===== src/rtl/multi_operand_adder.sv =====
// multi_operand_adder
//   Accumulates NUM_OPERANDS unsigned WIDTH-bit operands, one per accepted
//   input handshake. It then presents a single WIDTH-bit result with a carry
//   flag. In saturation mode an overflowing sum clamps to all-ones.
//
// Ports
//   clk, rst        : clock, asynchronous active-high reset
//   clear           : synchronous abort of any partial or pending sum
//   in_valid/ready  : operand stream handshake; in_a is the operand
//   sat_en          : saturation mode, latched with the first operand of a group
//   out_valid/ready : result stream handshake
//   result          : wrapped or saturated sum
//   carry_out       : true sum exceeded 2**WIDTH-1
module multi_operand_adder #(
    parameter int WIDTH        = 4,
    parameter int NUM_OPERANDS = 4
) (
    input  logic             clk,
    input  logic             rst,
    input  logic             clear,
    input  logic             in_valid,
    output logic             in_ready,
    input  logic [WIDTH-1:0] in_a,
    input  logic             sat_en,
    output logic             out_valid,
    input  logic             out_ready,
    output logic [WIDTH-1:0] result,
    output logic             carry_out
);

    // The accumulator is wide enough that NUM_OPERANDS max-value operands
    // never wrap, so carry is simply "any bit above WIDTH is set".
    localparam int AW = WIDTH + $clog2(NUM_OPERANDS);
    localparam int CW = $clog2(NUM_OPERANDS + 1);
    localparam logic [CW-1:0] LAST_CNT = CW'(NUM_OPERANDS - 1);

    typedef enum logic [1:0] {IDLE, ACCUM, DONE} state_t;

    state_t           state_q, state_d;
    logic [AW-1:0]    acc_q, acc_d;
    logic [CW-1:0]    cnt_q, cnt_d;
    logic             sat_q, sat_d;
    logic             out_valid_q, out_valid_d;
    logic [WIDTH-1:0] result_q, result_d;
    logic             carry_q, carry_d;

    logic             accept;
    logic [AW-1:0]    sum;
    logic             sum_carry;

    // in_ready is a pure state decode: no path from in_valid or out_ready.
    assign in_ready  = (state_q == IDLE) || (state_q == ACCUM);
    assign accept    = in_valid && in_ready;
    assign sum       = acc_q + AW'(in_a);
    assign sum_carry = |sum[AW-1:WIDTH];

    always_comb begin
        state_d     = state_q;
        acc_d       = acc_q;
        cnt_d       = cnt_q;
        sat_d       = sat_q;
        out_valid_d = out_valid_q;
        result_d    = result_q;
        carry_d     = carry_q;

        if (clear) begin
            // Abort wins over any handshake in the same cycle.
            state_d     = IDLE;
            acc_d       = '0;
            cnt_d       = '0;
            out_valid_d = 1'b0;
        end else begin
            unique case (state_q)
                IDLE: begin
                    if (accept) begin
                        acc_d   = AW'(in_a);
                        cnt_d   = CW'(1);
                        sat_d   = sat_en;
                        state_d = ACCUM;
                    end
                end
                ACCUM: begin
                    if (accept) begin
                        acc_d = sum;
                        cnt_d = cnt_q + CW'(1);
                        if (cnt_q == LAST_CNT) begin
                            carry_d     = sum_carry;
                            result_d    = (sat_q && sum_carry) ? {WIDTH{1'b1}}
                                                               : sum[WIDTH-1:0];
                            out_valid_d = 1'b1;
                            state_d     = DONE;
                        end
                    end
                end
                DONE: begin
                    // result/carry_out intentionally keep their values after
                    // the handshake; only out_valid drops.
                    if (out_ready) begin
                        out_valid_d = 1'b0;
                        state_d     = IDLE;
                    end
                end
                default: state_d = IDLE;
            endcase
        end
    end

    always_ff @(posedge clk or posedge rst) begin
        if (rst) begin
            state_q     <= IDLE;
            acc_q       <= '0;
            cnt_q       <= '0;
            sat_q       <= 1'b0;
            out_valid_q <= 1'b0;
            result_q    <= '0;
            carry_q     <= 1'b0;
        end else begin
            state_q     <= state_d;
            acc_q       <= acc_d;
            cnt_q       <= cnt_d;
            sat_q       <= sat_d;
            out_valid_q <= out_valid_d;
            result_q    <= result_d;
            carry_q     <= carry_d;
        end
    end

    assign out_valid = out_valid_q;
    assign result    = result_q;
    assign carry_out = carry_q;

endmodule


===== config.mk =====
export PLATFORM = asap7
export DESIGN_NAME = multi_operand_adder
export DESIGN_NICKNAME = d
export VERILOG_FILES = /design/src/rtl/multi_operand_adder.sv
export SDC_FILE = /design/constraint.sdc
export NUM_CORES = 1
export LEC_CHECK = 0
export BUFFER_PORTS_ARGS = -buffer_cell BUFx2_ASAP7_75t_R
export CAP_MARGIN = 20
export CELL_PAD_IN_SITES_DETAIL_PLACEMENT = 2
export CELL_PAD_IN_SITES_GLOBAL_PLACEMENT = 2
export CORE_ASPECT_RATIO = 0.75
export CORE_MARGIN = 1
export CORE_UTILIZATION = 38
export CORNER = TC
export CTS_CLUSTER_SIZE = 24
export DETAILED_ROUTE_END_ITERATION = 8
export PLACE_DENSITY_LB_ADDON = 0.1
export SETUP_SLACK_MARGIN = 10.0
export SYNTH_ARGS = -nofsm -noshare
export SYNTH_HDL_FRONTEND = slang
export SYNTH_SLANG_ARGS = --single-unit

===== constraint.sdc =====
# times in ps, capacitances in fF
create_clock -name clk -period 350 [get_ports clk]
set_input_delay 52.5 -clock clk [delete_from_list [all_inputs] [get_ports clk]]
set_output_delay 52.5 -clock clk [all_outputs]
set_load 3 [all_outputs]

-- Word-level counts from Yosys, hierarchy flattened
Cells that the tools add are included.
- register bits: 18
- output and inout bits: 7
- input bits: 10
- add/subtract/negate cells: 2
- bitwise gates (word level): 1
- eq/ne operators: 7
- reductions and logical operators: 12
- muxes and demuxes: 20
- operators by type and width (kind ; count):
    two-way mux 6 bit ; 3
    one-hot mux 6 bit (2 select lines) ; 1
    AND reduction 4 bit ; 3
    two-way mux 2 bit ; 5
    two-way mux 3 bit ; 3
    inequality test 3 bit, second input constant ; 3
    adder 6 x 4 -> 6 bit ; 1
    one-hot mux 2 bit (3 select lines) ; 1
    one-hot mux 3 bit (2 select lines) ; 1
    AND reduction 3 bit ; 2
    nonzero test 3 bit ; 2
    two-way mux 1 bit ; 4
    two-way mux 4 bit ; 1
    adder 3 x 1 -> 3 bit, second input constant ; 1
    equality test 3 x 2 -> 1 bit, second input constant ; 1
    inequality test 3 x 2 -> 1 bit, second input constant ; 1
    equality test 2 x 1 -> 1 bit, second input constant ; 1
    equality test 2 bit, second input constant ; 1
    logical AND 1 bit ; 2
    logical NOT 2 bit ; 1
    one-hot mux 1 bit (2 select lines) ; 1
    OR reduction 2 bit ; 1
    logical OR 1 bit ; 1
    inverter 1 bit ; 1

-- Longest topological paths before layout
Gate-level depths: netlist (run 1).
- word-level depth: 6
- depth in mapped cells: 8
- depth with buffers taken out: 8

-- Worst setup path after synthesis (run 1)
Ideal clock, no wire load.
- path type: reg-to-reg
- start: reg acc_q[0]
- end: reg result_q[0], in the netlist result[0]
- stages on the path, launching flop included: 9
- clock period less this slack: 295.6 ps
- data required time: 321.5 ps
- arrival: 267.1 ps
- path slack: 54.4 ps
- cells stage by stage: DFFASRHQNx1 -> BUFx2 -> NOR2x1 -> FAx1 -> MAJx2 -> OA21x2 -> OA211x2 -> BUFx6f -> AOI22x1
- longest elaborated chain between the ends: 4
- RTL lines (what ; line ; RTL):
    start: declaration ; 40 ; logic [AW-1:0] acc_q, acc_d;
    start signal: assignment ; 111 ; acc_q <= '0;
    start signal: assignment ; 119 ; acc_q <= acc_d;
    adder 6 x 4 -> 6 bit (*) ; 54 ; assign sum = acc_q + AW'(in_a);
    OR reduction 2 bit ; 55 ; assign sum_carry = |sum[AW-1:WIDTH];
    logical AND 1 bit ; 88 ; result_d = (sat_q && sum_carry) ? {WIDTH{1'b1}}
    two-way mux 4 bit (*) ; 88 ;
    end signal: assignment ; 123 ; result_q <= result_d;
    end: declaration ; 44 ; logic [WIDTH-1:0] result_q, result_d;
Every way passes the cells marked *; elsewhere a longest branch is shown, timed or not.
A chain may end at the register's enable or synchronous reset.

-- Worst setup path after layout (run 1)
Same ends and word-level chain as after synthesis.

==> impl_metrics.toml, run 1 <==
[outcome]
status = "completed"

[yosys]
seq_area_frac_synth_pct = 37.9
syn_area_per_cell_um2 = 0.135
synth_cells = 133
synth_seq_cells = 18
yosys_warnings = 1
synth_cell_types = 32
synth_area_um2 = 18.0
postSynth.asyncResetShare_pct = 100
ys.flop_type = "DFFASRHQNx1"

[global_routing]
grt_usage_pct = 6.40
grt_overflow_total = 0
grt_pass1_vias = 1256
grt_pass1_wl_um = 624
grt_max_degree = 19

[clock_network]
cts_resized = 0
clkTransAtPathRegs_ps = 33
clock-root-buffer = "BUFx2"
cts.sinks = 18
hold_buffers = 0
insertion_delay_ps = 47
cts_buffers = 3
ctsHtreeMaxLevel = 1
cts_buffer_depth = 2
cts_tree = "built"
cts_setup_buffers = 0

[timing]
finalSetupViolations = 0
fin_skew_ps = 4.85
drv_slew = 0
max_slew_margin_pct = 51.0
hold_ws_ps = 17.1
fin_crit_sh_pct = 87.8
hold_violations = 0
setup_slack_ps = 42.7
fin_crit_ps = 307
rsz0062_at_grt = "no"
fin_setup_tns_ps = 0
worstMarginPinSlew_ps = 157
fmax_mhz = 3250

[floorplanning]
rows = 21
die_w_um = 9.95
io_pins = 17
die_h_um = 7.96
core_area_um2 = 44.7
dieArea_um2 = 79.2
initial_core_util_pct = 40.3

[place]
gp_congestion = 0.511
pre_cts_ws_ps = 41.0
dpl.hpwl_um = 312
portBuffers = 16
dp.cells = 203

[flow_run]
cap_violations = 0

[worst_hold_path]
min-delay-path-class = "input port to flip-flop"
min_to = "state_q[1]$_DFFE_PP0P_"
holdPathStages = 2
hp-start = "clear"

[worst_setup_path]
criticalPathCategory = "flip-flop to flip-flop"
crit_start = "acc_q[0]$_DFFE_PP0P_"
start_kind = "flip-flop"
r2r_slack_ps = 43
critPathRequiredTime_ps = 378
crit_path_end_kind = "flip-flop"
ff2ff_path_depth = 6
crit_fanout = 6
r2r_end = "result[0]$_DFFE_PP0P_"
crit_arrival_ps = 335
r2r_start = "acc_q[0]$_DFFE_PP0P_"

[route]
num_vias = 1284
final_antenna_net_count = 0
drtIter0Drc = 35
firstDrtPassIters = 3
via_per_inst = 6.20
totalWireLength_um = 392
m3_length_um = 197
wl_m2_um = 169
wl_per_cell_um = 1.89
routed-wl-m4_um = 14
drc_errors = 0

[finish]
diodes = 0
area_growth_syn_to_layout_pct = 16.5
finalNonFillerCells = 207
fin_nets = 177
drive_gt1_share_pct = 31.5

[pwr]
peakVddDrop_mv = 1.73
p_leak_uw = 0.0147
power_density_mw_per_mm2 = 6040
power breakdown:
part	internal, uW	switching [uW]
sequential	46.7	3.67
combinational	17.6	20.0
clock	18.4	20.4
total	82.6	44.0
cell usage after synthesis, types with 4 or more instances:
cell	instances	area share [%]
XNOR2x2	4	3.6
AO21x1	10	4.9
AND2x2	5	2.4
INVx1	22	5.3
NAND2x1	10	4.9
OR3x1	8	3.9
AOI22x1	4	3.2
DFFASRHQNx1	18	38
OA21x2	6	3.4
AOI21x1	4	2.6
XOR2x2	4	3.6
AND4x1	4	2.3
cell type report:
type	instances	area, um2
Multi-Input combinational cell	84	9.37
Sequential cell	18	6.82
Timing Repair Buffer	17	1.25
Tap cell	42	1.22
Inverter	24	1.12
Fill cell	302	23.7
Clock buffer	4	0.394
Tie cell	18	0.787
metal layers:
| layer | track usage, % | vias to the layer above | part of all wire (%) |
|---|---|---|---|
| M7 | 0 | - | 0 |
| M6 | 0 | 0 | 0 |
| M5 | 1.21 | 0 | 2.8 |
| M4 | 1.85 | 13 | 3.6 |
| M3 | 13.5 | 41 | 50 |
| M2 | 14.4 | 739 | 43 |
| M1 | - | 491 | - |
per-stage QoR:
| step | instance area [um2] | utilization (%) | total power [uW] |
|---|---|---|---|
| 6_report | 21.0 | 46.9 | 127 |
| 2_1_floorplan | 18.7 | - | 82.4 |
| 3_5_place_dp | 20.6 | 46.1 | 89.4 |
| 3_3_place_gp | 20.6 | 46.1 | 88.9 |
| 4_1_cts | 21.0 | 46.9 | 128 |
| 5_1_grt | 21.0 | 46.9 | 131 |
critical path, cell delays in order (launching register included):
cell and delay [ps]:
DFFASRHQNx1 90, NOR2x1 24, FAx1 36, MAJx2 44, OA21x2 32, OA211x2 43, AOI22x1 18
logic make-up after synthesis:
group | synth area share (%)
AOI/OAI and AO/OA | 25.6
and+or+nand+nor | 17.5
buffers and inverters | 9.80
DFF | 37.9
xor gates and xnor gates | 7.13
adders and majority gates | 1.86
other | 0.243
sequential cells by signal, summed over array words and instances (netlist names):
register	flops
out_valid	1
sat_q	1
acc_q	6
result	4
state_q	2
cnt_q	3
carry_out	1
how the worst max path moves through the flow:
| stage | to |
|---|---|
| finish | result[0]$_DFFE_PP0P_ |
| detailed placement | result[1]$_DFFE_PP0P_ |
| global placement | result[2]$_DFFE_PP0P_ |
| global route | result[0]$_DFFE_PP0P_ |
| CTS | result[0]$_DFFE_PP0P_ |
| floorplan | result[0]$_DFFE_PP0P_ |
cells in the final DEF (no fill, tap or decap), types with 2 or more instances in the layout:
master | Yosys | routed
AOI21x1 | 4 | 4
BUFx2 | 2 | 19
DFFASRHQNx1 | 18 | 18
TIEHIx1 | 1 | 18
AO32x1 | 3 | 3
AND3x1 | 3 | 3
XNOR2x2 | 4 | 4
NOR2x1 | 2 | 2
OA211x2 | 3 | 3
OAI22x1 | 2 | 2
OR3x1 | 8 | 8
AO21x1 | 10 | 10
INVx1 | 22 | 22
NAND2x1 | 10 | 10
XOR2x2 | 4 | 4
OA31x2 | 2 | 2
OR2x2 | 2 | 2
OAI21x1 | 3 | 3
AND4x1 | 4 | 4
OA21x2 | 6 | 6
AND2x2 | 5 | 5
AOI22x1 | 4 | 4
Note: power is estimated with default switching activity, not from simulation.
==> run 2: changes to the inputs <==
--- a/config.mk
+++ b/config.mk
@@ -16,6 +16,7 @@
 export CTS_CLUSTER_SIZE = 24
 export DETAILED_ROUTE_END_ITERATION = 8
 export PLACE_DENSITY_LB_ADDON = 0.1
+export REMOVE_ABC_BUFFERS = 1
 export SETUP_SLACK_MARGIN = 10.0
 export SYNTH_ARGS = -nofsm -noshare
 export SYNTH_HDL_FRONTEND = slang
==> run 2 against run 1 <==
Flip-flop and latch count stayed put. Die area unchanged. Clock-buffer cell count stayed put. Sequential share of layout area increased by 0.14 points. Combinational power shrank 1%. Core utilization shrank 0.20 points. Final cell count down 0.48%.
==> impl_metrics.toml, run 2 (same netlist as run 1, synthesis figures left out) <==
[pwr]
p_leak_uw = 0.0145
peakVddDrop_mv = 1.75
power_density_mw_per_mm2 = 6000

[timing]
fin_skew_ps = 4.91
drv_slew = 0
finalSetupViolations = 0
fin_crit_ps = 302
hold_violations = 0
max_slew_margin_pct = 49.8
fin_crit_sh_pct = 86.2
rsz0062_at_grt = "no"
fin_setup_tns_ps = 0
worstMarginPinSlew_ps = 161
fmax_mhz = 3310

[finish]
mostFrequentLayoutCells = "INVx1 (22), BUFx2 (19), DFFASRHQNx1 (18), TIEHIx1 (18)"
fin_util_pct = 46.7
largest-register = "acc_q"
final_common_cell = "INVx1"
diodes = 0
area_growth_syn_to_layout_pct = 16.0
largest_reg_flops = 6
fin_nets = 176
drive_gt1_share_pct = 31.1

[worst_setup_path]
critPathRequiredTime_ps = 391
start_kind = "flip-flop"
crit_arrival_ps = 343
criticalPathCategory = "flip-flop to flip-flop"
crit_fanout = 6
crit_path_end_kind = "flip-flop"

[outcome]
status = "completed"

[clock_network]
cts.sinks = 18
cts_tree = "built"
clkTransAtPathRegs_ps = 34
clock-root-buffer = "BUFx2"
cts_buffers = 3
ctsHtreeMaxLevel = 1
cts_setup_buffers = 0
cts_buffer_depth = 2
insertion_delay_ps = 46
hold_buffers = 0
cts_resized = 0

[floorplanning]
dieArea_um2 = 79.2
io_pins = 17
die_w_um = 9.95
die_h_um = 7.96
initial_core_util_pct = 40.3
rows = 21
core_area_um2 = 44.7

[route]
firstDrtPassIters = 4
wl_per_cell_um = 1.75
final_antenna_net_count = 0
via_per_inst = 6.03
totalWireLength_um = 360
num_vias = 1242
drc_errors = 0
drtIter0Drc = 21

[worst_hold_path]
min-delay-path-class = "input port to flip-flop"

[global_routing]
grt_overflow_total = 0
grt_max_degree = 19
grt_pass1_vias = 1262
grt_pass1_wl_um = 611
grt_usage_pct = 6.23

[flow_run]
cap_violations = 0

[place]
gp_congestion = 0.498
portBuffers = 16
dpl.hpwl_um = 293
## run 2: power by group
| part | total [uW] | internal (uW) | switching (uW) |
|---|---|---|---|
| clock | 38.0 | 18.4 | 19.6 |
| sequential | 50.2 | 46.7 | 3.52 |
| combinational | 37.1 | 17.5 | 19.6 |
## run 2: metal layers
layer	GRT usage, %	wire [um]
M2	13.7	159
M3	13.2	177
M4	2.05	16
M5	1.15	7
M6	0	0
M7	0	0
## run 2: stage by stage
stage / hold slack (ps) / setup WS [ps] / instance area, um2 / std cells / power, uW
after floorplan: 47.1 / 62.3 / 18.1 / 144 / 81.5
after global placement: 57.0 / 48.8 / 20.5 / 202 / 88.5
after detailed placement: 57.9 / 45.3 / 20.5 / 202 / 89.0
after CTS: 17.6 / 48.2 / 20.9 / 206 / 127
after global routing: 16.6 / 31.4 / 20.9 / 206 / 130
final: 18.6 / 48.3 / 20.9 / 206 / 125
## run 2: path summary, 6_finish.rpt
kind / slack, ps / start / depth (start not counted) / to
worst max-delay path: 48 / acc_q[0]$_DFFE_PP0P_ / 7 / acc_q[2]$_DFFE_PP0P_
min in group asynchronous: 40 / rst / 2 / acc_q[0]$_DFFE_PP0P_
worst max register to register: 48 / acc_q[0]$_DFFE_PP0P_ / 7 / acc_q[2]$_DFFE_PP0P_
max in group asynchronous: 279 / rst / 2 / sat_q$_DFFE_PP0P_
worst min register to register: 56 / result[3]$_DFFE_PP0P_ / 1 / result[3]$_DFFE_PP0P_
worst min-delay path: 19 / clear / 2 / out_valid$_DFFE_PP0P_
## run 2: area by class of cell
| class | count | area (um2) |
|---|---|---|
| fill | 291 | 23.8 |
| sequential | 18 | 6.82 |
| tie | 18 | 0.787 |
| clock buffer | 4 | 0.394 |
| inverter | 24 | 1.12 |
| multi-input combinational | 84 | 9.37 |
| timing repair buffer | 16 | 1.17 |
| tap | 42 | 1.22 |
## run 2: worst max-delay path: stages (launching register included)
cell and delay [ps]:
DFFASRHQNx1 87, NOR2x1 27, FAx1 44, INVx1 29
AND4x1 25, OA21x2 23, AO221x2 34, AO22x1 25
==> run 3: changes to the inputs <==
--- a/config.mk
+++ b/config.mk
@@ -7,14 +7,15 @@
 export LEC_CHECK = 0
 export BUFFER_PORTS_ARGS = -buffer_cell BUFx2_ASAP7_75t_R
 export CAP_MARGIN = 20
-export CELL_PAD_IN_SITES_DETAIL_PLACEMENT = 2
-export CELL_PAD_IN_SITES_GLOBAL_PLACEMENT = 2
+export CELL_PAD_IN_SITES_DETAIL_PLACEMENT = 1
+export CELL_PAD_IN_SITES_GLOBAL_PLACEMENT = 1
 export CORE_ASPECT_RATIO = 0.75
 export CORE_MARGIN = 1
-export CORE_UTILIZATION = 38
+export CORE_UTILIZATION = 46
 export CORNER = TC
 export CTS_CLUSTER_SIZE = 24
 export DETAILED_ROUTE_END_ITERATION = 8
+export HOLD_SLACK_MARGIN = 15.0
 export PLACE_DENSITY_LB_ADDON = 0.1
 export REMOVE_ABC_BUFFERS = 1
 export SETUP_SLACK_MARGIN = 10.0
==> run 3 against run 2 <==
Fmax down 0.18%. First-iteration DRC count down 4.8%. Setup slack worse by 0.55 ps. Highest routed layer unchanged.
==> impl_metrics.toml, run 3 (same netlist as run 1, synthesis figures left out) <==
[route]
totalWireLength_um = 342
final_antenna_net_count = 0
wl_m2_um = 146
drtIter0Drc = 20
num_vias = 1263
m3_length_um = 160
wl_per_cell_um = 1.69
firstDrtPassIters = 3
via_per_inst = 6.25
drc_errors = 0
routed-wl-m4_um = 29

[clock_network]
cts_buffer_depth = 2
cts_resized = 0
ctsHtreeMaxLevel = 1
cts_tree = "built"
clkTransAtPathRegs_ps = 29
cts.sinks = 18
cts_buffers = 3
cts_setup_buffers = 0
clock-root-buffer = "BUFx2"
hold_buffers = 0
insertion_delay_ps = 45

[worst_hold_path]
min-delay-path-class = "input port to flip-flop"
holdPathStages = 2
min_to = "out_valid$_DFFE_PP0P_"
hp-start = "clear"

[global_routing]
grt_overflow_total = 0
grt_usage_pct = 6.61
grt_pass1_wl_um = 586
grt_pass1_vias = 1215
grt_max_degree = 19

[timing]
fin_setup_tns_ps = 0
fin_crit_ps = 302
rsz0062_at_grt = "no"
hold_ws_ps = 19.3
fmax_mhz = 3310
max_slew_margin_pct = 51.8
hold_violations = 0
fin_skew_ps = 3.23
drv_slew = 0
worstMarginPinSlew_ps = 154
finalSetupViolations = 0
fin_crit_sh_pct = 86.4

[worst_setup_path]
start_kind = "flip-flop"
crit_fanout = 6
ff2ff_path_depth = 6
r2r_end = "result[1]$_DFFE_PP0P_"
r2r_start = "acc_q[0]$_DFFE_PP0P_"
criticalPathCategory = "flip-flop to flip-flop"
critPathRequiredTime_ps = 376
r2r_slack_ps = 48
crit_path_end_kind = "flip-flop"
crit_arrival_ps = 328

[floorplanning]
core_area_um2 = 36.8
io_pins = 17
dieArea_um2 = 68.4
die_h_um = 7.42
die_w_um = 9.22
initial_core_util_pct = 48.9
rows = 19

[place]
dpl.hpwl_um = 275
portBuffers = 16
gp_congestion = 0.508

[pwr]
finalPower_uw = 114
power_density_mw_per_mm2 = 5510
peakVddDrop_mv = 1.37
p_leak_uw = 0.0145

[finish]
drive_gt1_share_pct = 31.1
area_growth_syn_to_layout_pct = 14.9
fin_nets = 177
final_common_cell = "INVx1"
multi_input_area_um2 = 9.37
largest-register = "acc_q"
largest_reg_flops = 6
diodes = 0
seq_area_um2 = 6.82
mostFrequentLayoutCells = "INVx1 (22), BUFx2 (19), DFFASRHQNx1 (18), TIEHIx1 (18)"
nFillCells = 279

[flow_run]
cap_violations = 0

[outcome]
status = "completed"
## run 3: cell count changes in the layout (fill, tap and decap cells not counted)
cell / delta
BUFx8: -1
BUFx3: +1
## run 3: how the worst max path moves through the flow
| stage | start | to | slack (ps) | cells past startpoint |
|---|---|---|---|---|
| 2_1_floorplan | acc_q[0]$_DFFE_PP0P_ | result[0]$_DFFE_PP0P_ | 62 | 6 |
| 3_3_place_gp | in_a[0] | result[1]$_DFFE_PP0P_ | 50 | 8 |
| 3_5_place_dp | in_a[0] | result[0]$_DFFE_PP0P_ | 44 | 8 |
| 4_1_cts | acc_q[0]$_DFFE_PP0P_ | result[0]$_DFFE_PP0P_ | 49 | 6 |
| 5_1_grt | acc_q[0]$_DFFE_PP0P_ | result[1]$_DFFE_PP0P_ | 39 | 6 |
| 6_report | acc_q[0]$_DFFE_PP0P_ | result[1]$_DFFE_PP0P_ | 48 | 6 |
## run 3: stage by stage
| step | instances | setup WS (ps) | cell area, um2 | utilization, % |
|---|---|---|---|---|
| after CTS | 202 | 48.7 | 20.7 | 56.2 |
| after floorplan | 144 | 62.3 | 18.1 | - |
| after global placement | 199 | 50.5 | 20.5 | 55.6 |
| after global routing | 202 | 39.0 | 20.7 | 56.2 |
| after detailed placement | 199 | 44.2 | 20.5 | 55.6 |
| final | 202 | 47.7 | 20.7 | 56.2 |
## run 3: power breakdown
part / internal (uW) / switching [uW] / leakage, uW
logic: 17.5 / 19.4 / 0.0113
registers: 46.8 / 3.64 / 0.00301
clock network: 8.96 / 17.8 / 0.000205
total: 73.3 / 40.8 / 0.0145
## run 3: per-layer routing
metal / global-route usage (%) / share of wire, % / up-vias
M1: - / - / 489
M2: 15.8 / 43 / 696
M3: 12.6 / 47 / 69
M4: 2.46 / 8.5 / 9
M5: 1.48 / 1.8 / 0
M6: 0 / 0 / 0
M7: 0 / 0 / -
## run 3: critical path, cell delays in order, from the launching register on
cell	delay [ps]
DFFASRHQNx1	88
NOR2x1	24
FAx1	34
MAJx2	43
OA21x2	32
OA211x2	42
AOI22x1	18
## run 3: area by class of cell
class	count	share of cell area [%]
Clock buffer	3	1.06
Inverter	24	5.43
Multi-Input combinational cell	84	45.3
Sequential cell	18	33.0
Tap cell	38	5.36
Tie cell	18	3.81
Timing Repair Buffer	17	6.06
